[config.mk]
export PLATFORM = ihp-sg13g2
export DESIGN_NAME = calc_input_ctrl
export DESIGN_NICKNAME = d
export VERILOG_FILES = /design/src/rtl/calc_input_ctrl.sv
export SDC_FILE = /design/constraint.sdc
export NUM_CORES = 1
export LEC_CHECK = 0
export BUFFER_PORTS_ARGS = -buffer_cell sg13g2_buf_2
export CAP_MARGIN = 30
export CORE_AREA = 35 35 164 167
export CTS_CLUSTER_DIAMETER = 100
export DETAILED_ROUTE_END_ITERATION = 10
export DIE_AREA = 0 0 199 202
export GPL_ROUTABILITY_DRIVEN = 0
export GPL_TIMING_DRIVEN = 0
export PLACE_DENSITY = 0.78
export SLEW_MARGIN = 0
export SYNTH_ARGS = -nofsm -noshare
export SYNTH_HDL_FRONTEND = slang
export SYNTH_SLANG_ARGS = --single-unit
[constraint.sdc]
create_clock -name clk -period 1.69 [get_ports clk]
set_input_delay 0.338 -clock clk [delete_from_list [all_inputs] [get_ports clk]]
set_output_delay 0.338 -clock clk [all_outputs]
set_load 0.1 [all_outputs]
[src/rtl/calc_input_ctrl.sv]
// calc_input_ctrl
//   Operand entry front end for a four-function calculator. It turns debounced
//   key codes into two decimal operands and an opcode, and hands them to the
//   ALU stage through a valid/ready request.
//
//   State table
//   state    | meaning
//   ---------+-------------------------------------------------------------
//   ENTER_A  | accumulating the first operand; an operator moves to ENTER_B
//   ENTER_B  | accumulating the second operand; '=' issues the request
//   REQ      | request held for the ALU stage until req_ready
//   DONE     | result shown; a digit starts a new calculation
//
//   Ports
//   clk         clock, all state updates on its rising edge
//   clear       synchronous active-high reset
//   key_code    0-9 digit, 10 '+', 11 '-', 12 '*', 13 '/', 14 '=', 15 unused, 16 none
//   op_a, op_b  operands to the ALU stage
//   opcode      00 '+', 01 '-', 10 '*', 11 '/'
//   req_valid   operands and opcode valid (high only in REQ)
//   req_ready   ALU stage accepts the request
//   disp_value  operand currently being entered
//   busy        high in REQ
module calc_input_ctrl #(
    parameter int MAX_DIGITS = 4,
    parameter int W          = 14
) (
    input  logic         clk,
    input  logic         clear,
    input  logic [4:0]   key_code,
    output logic [W-1:0] op_a,
    output logic [W-1:0] op_b,
    output logic [1:0]   opcode,
    output logic         req_valid,
    input  logic         req_ready,
    output logic [W-1:0] disp_value,
    output logic         busy
);

    localparam int CW = $clog2(MAX_DIGITS + 1);

    localparam logic [1:0] ST_ENTER_A = 2'd0;
    localparam logic [1:0] ST_ENTER_B = 2'd1;
    localparam logic [1:0] ST_REQ     = 2'd2;
    localparam logic [1:0] ST_DONE    = 2'd3;

    localparam logic [4:0]    KEY_NONE = 5'd16;
    localparam logic [4:0]    KEY_EQ   = 5'd14;
    localparam logic [CW-1:0] CNT_MAX  = CW'(MAX_DIGITS);
    localparam logic [CW-1:0] CNT_ONE  = CW'(1);

    logic [1:0]    state;
    logic [4:0]    key_prev;
    logic [CW-1:0] cnt_a;
    logic [CW-1:0] cnt_b;
    logic          b_seen;

    logic          key_evt;
    logic          is_digit;
    logic          is_oper;
    logic          is_eq;
    logic [3:0]    digit;
    logic [W-1:0]  digit_w;
    logic [1:0]    key_opcode;
    logic [W-1:0]  acc_a;
    logic [W-1:0]  acc_b;
    logic          take_a;
    logic          take_b;

    // Rising edge of "some key pressed"; code 15 (and anything above 14 that is
    // not the idle code) never produces an event.
    assign key_evt  = (key_code != KEY_NONE) && (key_prev == KEY_NONE) && (key_code <= KEY_EQ);
    assign is_digit = key_evt && (key_code < 5'd10);
    assign is_oper  = key_evt && (key_code >= 5'd10) && (key_code <= 5'd13);
    assign is_eq    = key_evt && (key_code == KEY_EQ);

    assign digit   = key_code[3:0];
    assign digit_w = W'(digit);

    // Operator keys 10..13 map to 00..11; subtracting 2 from the low two bits
    // is the same as subtracting 10 modulo 4.
    assign key_opcode = key_code[1:0] - 2'd2;

    assign acc_a = op_a * W'(10) + digit_w;
    assign acc_b = op_b * W'(10) + digit_w;

    // A digit is absorbed only below the digit limit; a zero into a zero
    // operand leaves both operand and counter untouched.
    assign take_a = (cnt_a != CNT_MAX) && !((digit == 4'd0) && (op_a == '0));
    assign take_b = (cnt_b != CNT_MAX) && !((digit == 4'd0) && (op_b == '0));

    always_ff @(posedge clk) begin
        if (clear) begin
            state    <= ST_ENTER_A;
            key_prev <= KEY_NONE;
            op_a     <= '0;
            op_b     <= '0;
            opcode   <= 2'b00;
            cnt_a    <= '0;
            cnt_b    <= '0;
            b_seen   <= 1'b0;
        end else begin
            key_prev <= key_code;
            case (state)
                ST_ENTER_A: begin
                    if (is_digit) begin
                        if (take_a) begin
                            op_a  <= acc_a;
                            cnt_a <= cnt_a + CNT_ONE;
                        end
                    end else if (is_oper) begin
                        opcode <= key_opcode;
                        op_b   <= '0;
                        cnt_b  <= '0;
                        b_seen <= 1'b0;
                        state  <= ST_ENTER_B;
                    end
                end
                ST_ENTER_B: begin
                    if (is_digit) begin
                        // b_seen tracks digit events, including leading zeros,
                        // so "0 =" is a legal second operand.
                        b_seen <= 1'b1;
                        if (take_b) begin
                            op_b  <= acc_b;
                            cnt_b <= cnt_b + CNT_ONE;
                        end
                    end else if (is_oper) begin
                        if (!b_seen) begin
                            opcode <= key_opcode;
                        end
                    end else if (is_eq && b_seen) begin
                        state <= ST_REQ;
                    end
                end
                ST_REQ: begin
                    if (req_ready) begin
                        state <= ST_DONE;
                    end
                end
                ST_DONE: begin
                    if (is_digit) begin
                        op_a   <= digit_w;
                        cnt_a  <= (digit != 4'd0) ? CNT_ONE : '0;
                        op_b   <= '0;
                        cnt_b  <= '0;
                        b_seen <= 1'b0;
                        state  <= ST_ENTER_A;
                    end
                end
                default: begin
                    state <= ST_ENTER_A;
                end
            endcase
        end
    end

    // Pure decode of registered state: no path from req_ready to req_valid.
    assign req_valid  = (state == ST_REQ);
    assign busy       = (state == ST_REQ);
    assign disp_value = (state == ST_ENTER_A) ? op_a : op_b;

endmodule

==> flow_metrics.env, run 1 <==
export IMPL_crit_chain="buf_8 -> buf_16 -> xnor2_1 -> a21o_2 -> buf_1 -> a221oi_1 -> nand2_1 -> a21o_1 -> and3_1 -> nor4_2 -> a21o_1 -> a21oi_1 -> nand3b_1"
export IMPL_viasPerCell=7.04
export IMPL_yosys_top_cells_area="dfrbpq_1 24%, nor2_1 7.0%, o21ai_1 6.7%, xnor2_1 6.4%, a21oi_1 5.6%"
export IMPL_ys_seq_area_frac=0.236
export IMPL_avgSynthCellArea_sq_um=12.4
export IMPL_wl_per_cell_um=30.5
export IMPL_core_area_sq_mm=0.0165
export IMPL_htreeDepth=3
export IMPL_antenna_found_initial=0
export IMPL_cts_sinks=44
export IMPL_fp_dieW_um=199
export IMPL_holdCritPathClass="primary input to flop"
export IMPL_initial_core_util=0.553
export IMPL_cp_max_fo=5
export IMPL_rsz0062_at_grt="yes"
export IMPL_fin_crit_ns=2.00
export IMPL_setup_viol=15
export IMPL_r2r_cells=13
export IMPL_synth_cell_area_sq_mm=0.00914
export IMPL_period_share=1.18
export IMPL_grt_max_degree=9
export IMPL_synth_top_cell_by_area="dfrbpq_1"
export IMPL_grt_pass1_vias=6153
export IMPL_port_buffers=51
export IMPL_critPathLaunch="op_a[3]"
export IMPL_worst_slack_ns=-0.312
export IMPL_syn_to_final_growth_pct=41.4
export IMPL_crit_end="op_a[13]"
export IMPL_grtUsageTotal=0.0911
export IMPL_critical_path_buf_inv_count=3
export IMPL_worstPathRequired_ns=1.83
export IMPL_ant_nets=0
export IMPL_ctsHoldBuffers=0
export IMPL_rr_startpoint="op_a[3]"
export IMPL_final_cell_mix="115 x buf_1, 80 x buf_2, 78 x nor2_1"
export IMPL_multi_input_area_sq_mm=0.00621
export IMPL_arrival_ns=2.14
export IMPL_root_buffer="buf_4"
export IMPL_seqCellArea_sq_mm=0.00220
export IMPL_vias=7028
export IMPL_netlist_area_leader_share=0.236
export IMPL_syn_inst=740
export IMPL_hold_viol=0
export IMPL_synth_flop_cell="dfrbpq_1"
export IMPL_drive_above_1_share=0.253
export IMPL_pin_count=54
export IMPL_core_rowCount=34
export IMPL_hpwlAfterDp_um=19600
export IMPL_cp_depth=13
export IMPL_drt_wl_total_um=30400
export IMPL_r2r_end="op_a[13]"
export IMPL_die_height_um=202
export IMPL_final_common_cell="buf_1"
export IMPL_vdd_drop_max_mv=3.97
export IMPL_drt_iter0_markers=772
export IMPL_fmax_mhz=499
export IMPL_die_area_sq_mm=0.0402
export IMPL_p_total_mw=2.22
export IMPL_drc=0
export IMPL_crit_type="flop to flop"
export IMPL_cts_made_buffers=9
export IMPL_r2r_slack_ns=-0.31
export IMPL_overflow=0
export IMPL_fin_nets=1002
export IMPL_clk_latency_ns=0.25
export IMPL_slew_headroom=0.892
export IMPL_fillers=661
export IMPL_critPathCaptureType="flop"
export IMPL_critical_path_top_delay_family="compound AO/OA/AOI/OAI gates"
export IMPL_antenna_cells=0
export IMPL_tap_cells=0
export IMPL_critPathMostFrequentCell="a21o_1"
export IMPL_cpPeakStageDelay_ns=0.26
export IMPL_p_per_area_mw_per_mm2=172
export IMPL_clockBufferDepth=2
export IMPL_run_status="complete, but fails checks"
export IMPL_fin_util=0.782
export IMPL_fanout_violations=0
export IMPL_ys_ff_latch=44
export IMPL_cts_tree="done"
export IMPL_p_leak_nw=354
export IMPL_drtPass1Iterations=5
export IMPL_ys_warn_count=1
export IMPL_slowest_stage="a221oi_1"
export IMPL_drv_cap=0
export IMPL_clk_pin_slew_worst_paths_ns=0.07
export IMPL_worst_slew_pin_slew_ns=0.270
export IMPL_crit_path_start_kind="flop"
export IMPL_violations="setup timing"
export IMPL_slew_viol_final=0
export IMPL_synth_distinct_cells=36
export IMPL_grt_pass1_wl_um=43400
export IMPL_fin_skew_ns=0.0214
## registers in the layout, summed over array words and instances (netlist names)
register	count
op_a	14
op_b	14
key_prev	5
cnt_a	3
cnt_b	3
opcode	2
state	2
b_seen	1
## metal layers
metal | GRT usage | wire, um
Metal2 | 0.251 | 15000
Metal4 | 0.0134 | 4660
Metal3 | 0.115 | 10600
Metal5 | 0 | 158
## synthesized netlist by cell type, types with 3 or more instances
master / number
xnor2_1: 40
a22oi_1: 34
nand4_1: 13
nand3_1: 25
or3_1: 7
or4_1: 4
nor2_1: 88
a21oi_1: 56
and2_1: 15
xor2_1: 21
nand2b_1: 13
nand3b_1: 8
mux2_1: 12
or2_1: 12
a21o_1: 23
inv_1: 29
buf_4: 14
a221oi_1: 18
o21ai_1: 68
buf_1: 37
buf_8: 7
nor3_1: 23
nor4_1: 9
nor2b_1: 25
buf_2: 18
and3_1: 10
dfrbpq_1: 44
nor4_2: 3
nand2_1: 56
## kinds of logic (layout without fill, tap and decap cells)
kind of cell / Yosys count / after routing / synth area share
and+or+nand+nor: 314 / 314 / 0.305
AOI/OAI and AO/OA: 201 / 201 / 0.227
buffers and inverters: 107 / 322 / 0.111
xor gates and xnor gates: 61 / 61 / 0.0968
DFF: 44 / 44 / 0.236
muxes: 12 / 12 / 0.0238
other: 1 / 44 / 0.000794
## metrics by stage
stage | worst slack, ns | hold WS, ns | area (sq um) | instances | setup TNS [ns]
2_1_floorplan | -0.216 | 0.281 | 9610 | 783 | -1.08
3_3_place_gp | -0.618 | 0.292 | 10100 | 834 | -17.28
3_5_place_dp | -1.03 | 0.295 | 10500 | 887 | -28.05
4_1_cts | -0.182 | 0.276 | 12200 | 971 | -0.849
5_1_grt | -0.430 | 0.261 | 12900 | 998 | -3.69
6_report | -0.312 | 0.279 | 12900 | 998 | -2.09
## worst min path at each step
stage                 from     endpoint  slack [ns]  cells after the start
2_1_floorplan     cnt_b[2]     cnt_b[2]        0.28                      2
3_3_place_gp     opcode[1]    opcode[1]        0.29                      2
3_5_place_dp     opcode[1]    opcode[1]        0.29                      2
4_1_cts        key_code[4]  key_prev[4]        0.28                      2
5_1_grt        key_code[4]  key_prev[4]        0.26                      2
6_report       key_code[4]  key_prev[4]        0.28                      2
## area by class of cell
class | instances | share of cell area
clock buffers | 11 | 0.0112
repair buffers | 212 | 0.214
tie cells | 44 | 0.0247
flip-flops and latches | 44 | 0.170
inverters | 30 | 0.0131
plain buffers | 65 | 0.0855
multi-input cells | 588 | 0.480
clock inverters | 4 | 0.00168
## report_power, final
group / internal, mW / total [mW] / switching [mW]
Combinational: 0.120 / 0.276 / 0.156
Clock: 0.218 / 0.524 / 0.307
Sequential: 1.42 / 1.42 / 0.00549
Total: 1.75 / 2.22 / 0.468
## what timing repair did
action,4_1_cts,5_1_grt
setup buffers,77,32
endpoints found under the setup margin,43,44
pin swaps,56,58
gates resized for setup,161,66
Note: power is estimated with default switching activity, not from simulation.
==> inputs of run 2 (changes only) <==
--- a/config.mk
+++ b/config.mk
@@ -5,7 +5,7 @@
 export SDC_FILE = /design/constraint.sdc
 export NUM_CORES = 1
 export LEC_CHECK = 0
-export BUFFER_PORTS_ARGS = -buffer_cell sg13g2_buf_2
+export BUFFER_PORTS_ARGS = -buffer_cell sg13g2_buf_4
 export CAP_MARGIN = 30
 export CORE_AREA = 35 35 164 167
 export CTS_CLUSTER_DIAMETER = 100
==> flow_metrics.env, run 2 (synthesized netlist as in run 1, its figures left out) <==
export IMPL_run_status="complete, but fails checks"
export IMPL_violations="setup timing"
export IMPL_antenna_cells=0
export IMPL_rsz0062_at_grt="yes"
export IMPL_vias=7128
export IMPL_place_ws_ns=-1.01
export IMPL_syn_to_final_growth_pct=46.0
export IMPL_slew_viol_final=0
export IMPL_grt_max_degree=9
export IMPL_final_cell_mix="136 x buf_1, 72 x nor2_1, 72 x buf_4"
export IMPL_fin_nets=1018
export IMPL_ant_nets=0
export IMPL_clk_latency_ns=0.24
export IMPL_critPathLaunch="op_b[2]"
export IMPL_htreeDepth=3
export IMPL_arrival_ns=2.17
export IMPL_hold_viol=0
export IMPL_holdCritPathClass="primary input to flop"
export IMPL_slew_headroom=0.875
export IMPL_period_share=1.22
export IMPL_drt_iter0_markers=771
export IMPL_ctsHoldBuffers=0
export IMPL_p_total_mw=2.23
export IMPL_vdd_drop_max_mv=5.45
export IMPL_antenna_found_initial=0
export IMPL_drive_above_1_share=0.254
export IMPL_cts_sinks=44
export IMPL_initial_core_util=0.553
export IMPL_wl_metal3_um=10900
export IMPL_die_area_sq_mm=0.0402
export IMPL_fanout_violations=0
export IMPL_crit_type="flop to flop"
export IMPL_fmax_mhz=486
export IMPL_rr_startpoint="op_b[2]"
export IMPL_dp_cells=887
export IMPL_worstPathRequired_ns=1.81
export IMPL_clk_pin_slew_worst_paths_ns=0.05
export IMPL_setup_viol=15
export IMPL_fin_skew_ns=0.0117
export IMPL_hp_start="key_code[0]"
export IMPL_p_leak_nw=345
export IMPL_reg_top3="op_a (14), op_b (14), key_prev (5)"
export IMPL_grt_pass1_wl_um=43200
export IMPL_crit_path_start_kind="flop"
export IMPL_p_per_area_mw_per_mm2=167
export IMPL_grtUsageTotal=0.0915
export IMPL_drv_cap=0
export IMPL_cts_made_buffers=9
export IMPL_drtPass1Iterations=5
export IMPL_fin_crit_ns=2.06
export IMPL_port_buffers=51
export IMPL_metal4_length_um=5350
export IMPL_drc=0
export IMPL_root_buffer="buf_4"
export IMPL_fp_dieW_um=199
export IMPL_die_height_um=202
export IMPL_drt_wl_total_um=30900
export IMPL_worst_slew_pin_slew_ns=0.314
export IMPL_tap_cells=0
export IMPL_overflow=0
export IMPL_setup_tns_ns=-2.30
export IMPL_final_common_cell="buf_1"
export IMPL_pin_count=54
export IMPL_drt_metal2_wl_um=14600
export IMPL_grt_pass1_vias=6093
export IMPL_core_rowCount=34
export IMPL_worst_slack_ns=-0.366
export IMPL_cts_tree="done"
export IMPL_hpwlAfterDp_um=19600
export IMPL_core_area_sq_mm=0.0165
export IMPL_critPathCaptureType="flop"
export IMPL_clockBufferDepth=2
export IMPL_final_cells=1015
export IMPL_cp_max_fo=8
export IMPL_r2r_slack_ns=-0.37
export IMPL_viasPerCell=7.02
export IMPL_wl_per_cell_um=30.4
run 2: layout make-up:
type	count	area, sq um
Multi-Input combinational cell	588	6250
Fill cell	605	3180
Timing Repair Buffer	227	3120
Sequential cell	44	2200
Buffer	66	1120
Tie cell	44	319
Inverter	30	169
Clock buffer	12	152
Clock inverter	4	21.8
run 2: worst paths after layout:
| kind | to | cells past startpoint |
|---|---|---|
| worst max-delay path | op_b[13] | 12 |
| worst min-delay path | key_prev[0] | 2 |
| worst max register to register | op_b[13] | 12 |
| worst min register to register | cnt_b[2] | 2 |
run 2: layer usage:
metal,up-vias,global-route usage,part of all wire
Metal5,-,0,0.0026
Metal3,789,0.115,0.35
Metal4,22,0.0113,0.17
Metal1,3095,-,-
Metal2,3222,0.254,0.47
run 2: what timing repair did:
action,4_1_cts,5_1_grt
pin swaps,62,62
resized for setup,170,73
endpoints found under the setup margin,41,41
setup buffers,90,47
endpoints found under the hold margin,0,0
run 2: through the flow:
stage	util	area [sq um]	hold WS (ns)
2_1_floorplan	-	9610	0.281
3_3_place_gp	0.626	10300	0.291
3_5_place_dp	0.649	10700	0.302
4_1_cts	0.766	12700	0.280
5_1_grt	0.807	13300	0.266
6_report	0.807	13300	0.290
run 2: worst max-delay path, stage by stage (launching register included):
cell	delay (ns)
dfrbpq_2	0.20
buf_8	0.08
buf_16	0.07
o21ai_1	0.06
o21ai_1	0.17
xnor2_1	0.17
nand3_1	0.18
or3_2	0.24
nor4_2	0.24
nand4_1	0.24
nand4_1	0.10
nand4_1	0.12
nand3_1	0.06
run 2: report_power, final:
part	internal, mW	total [mW]	switching [mW]
Sequential	1.42	1.42	0.00465
Clock	0.224	0.529	0.304
Combinational	0.121	0.278	0.157
Total	1.76	2.23	0.466
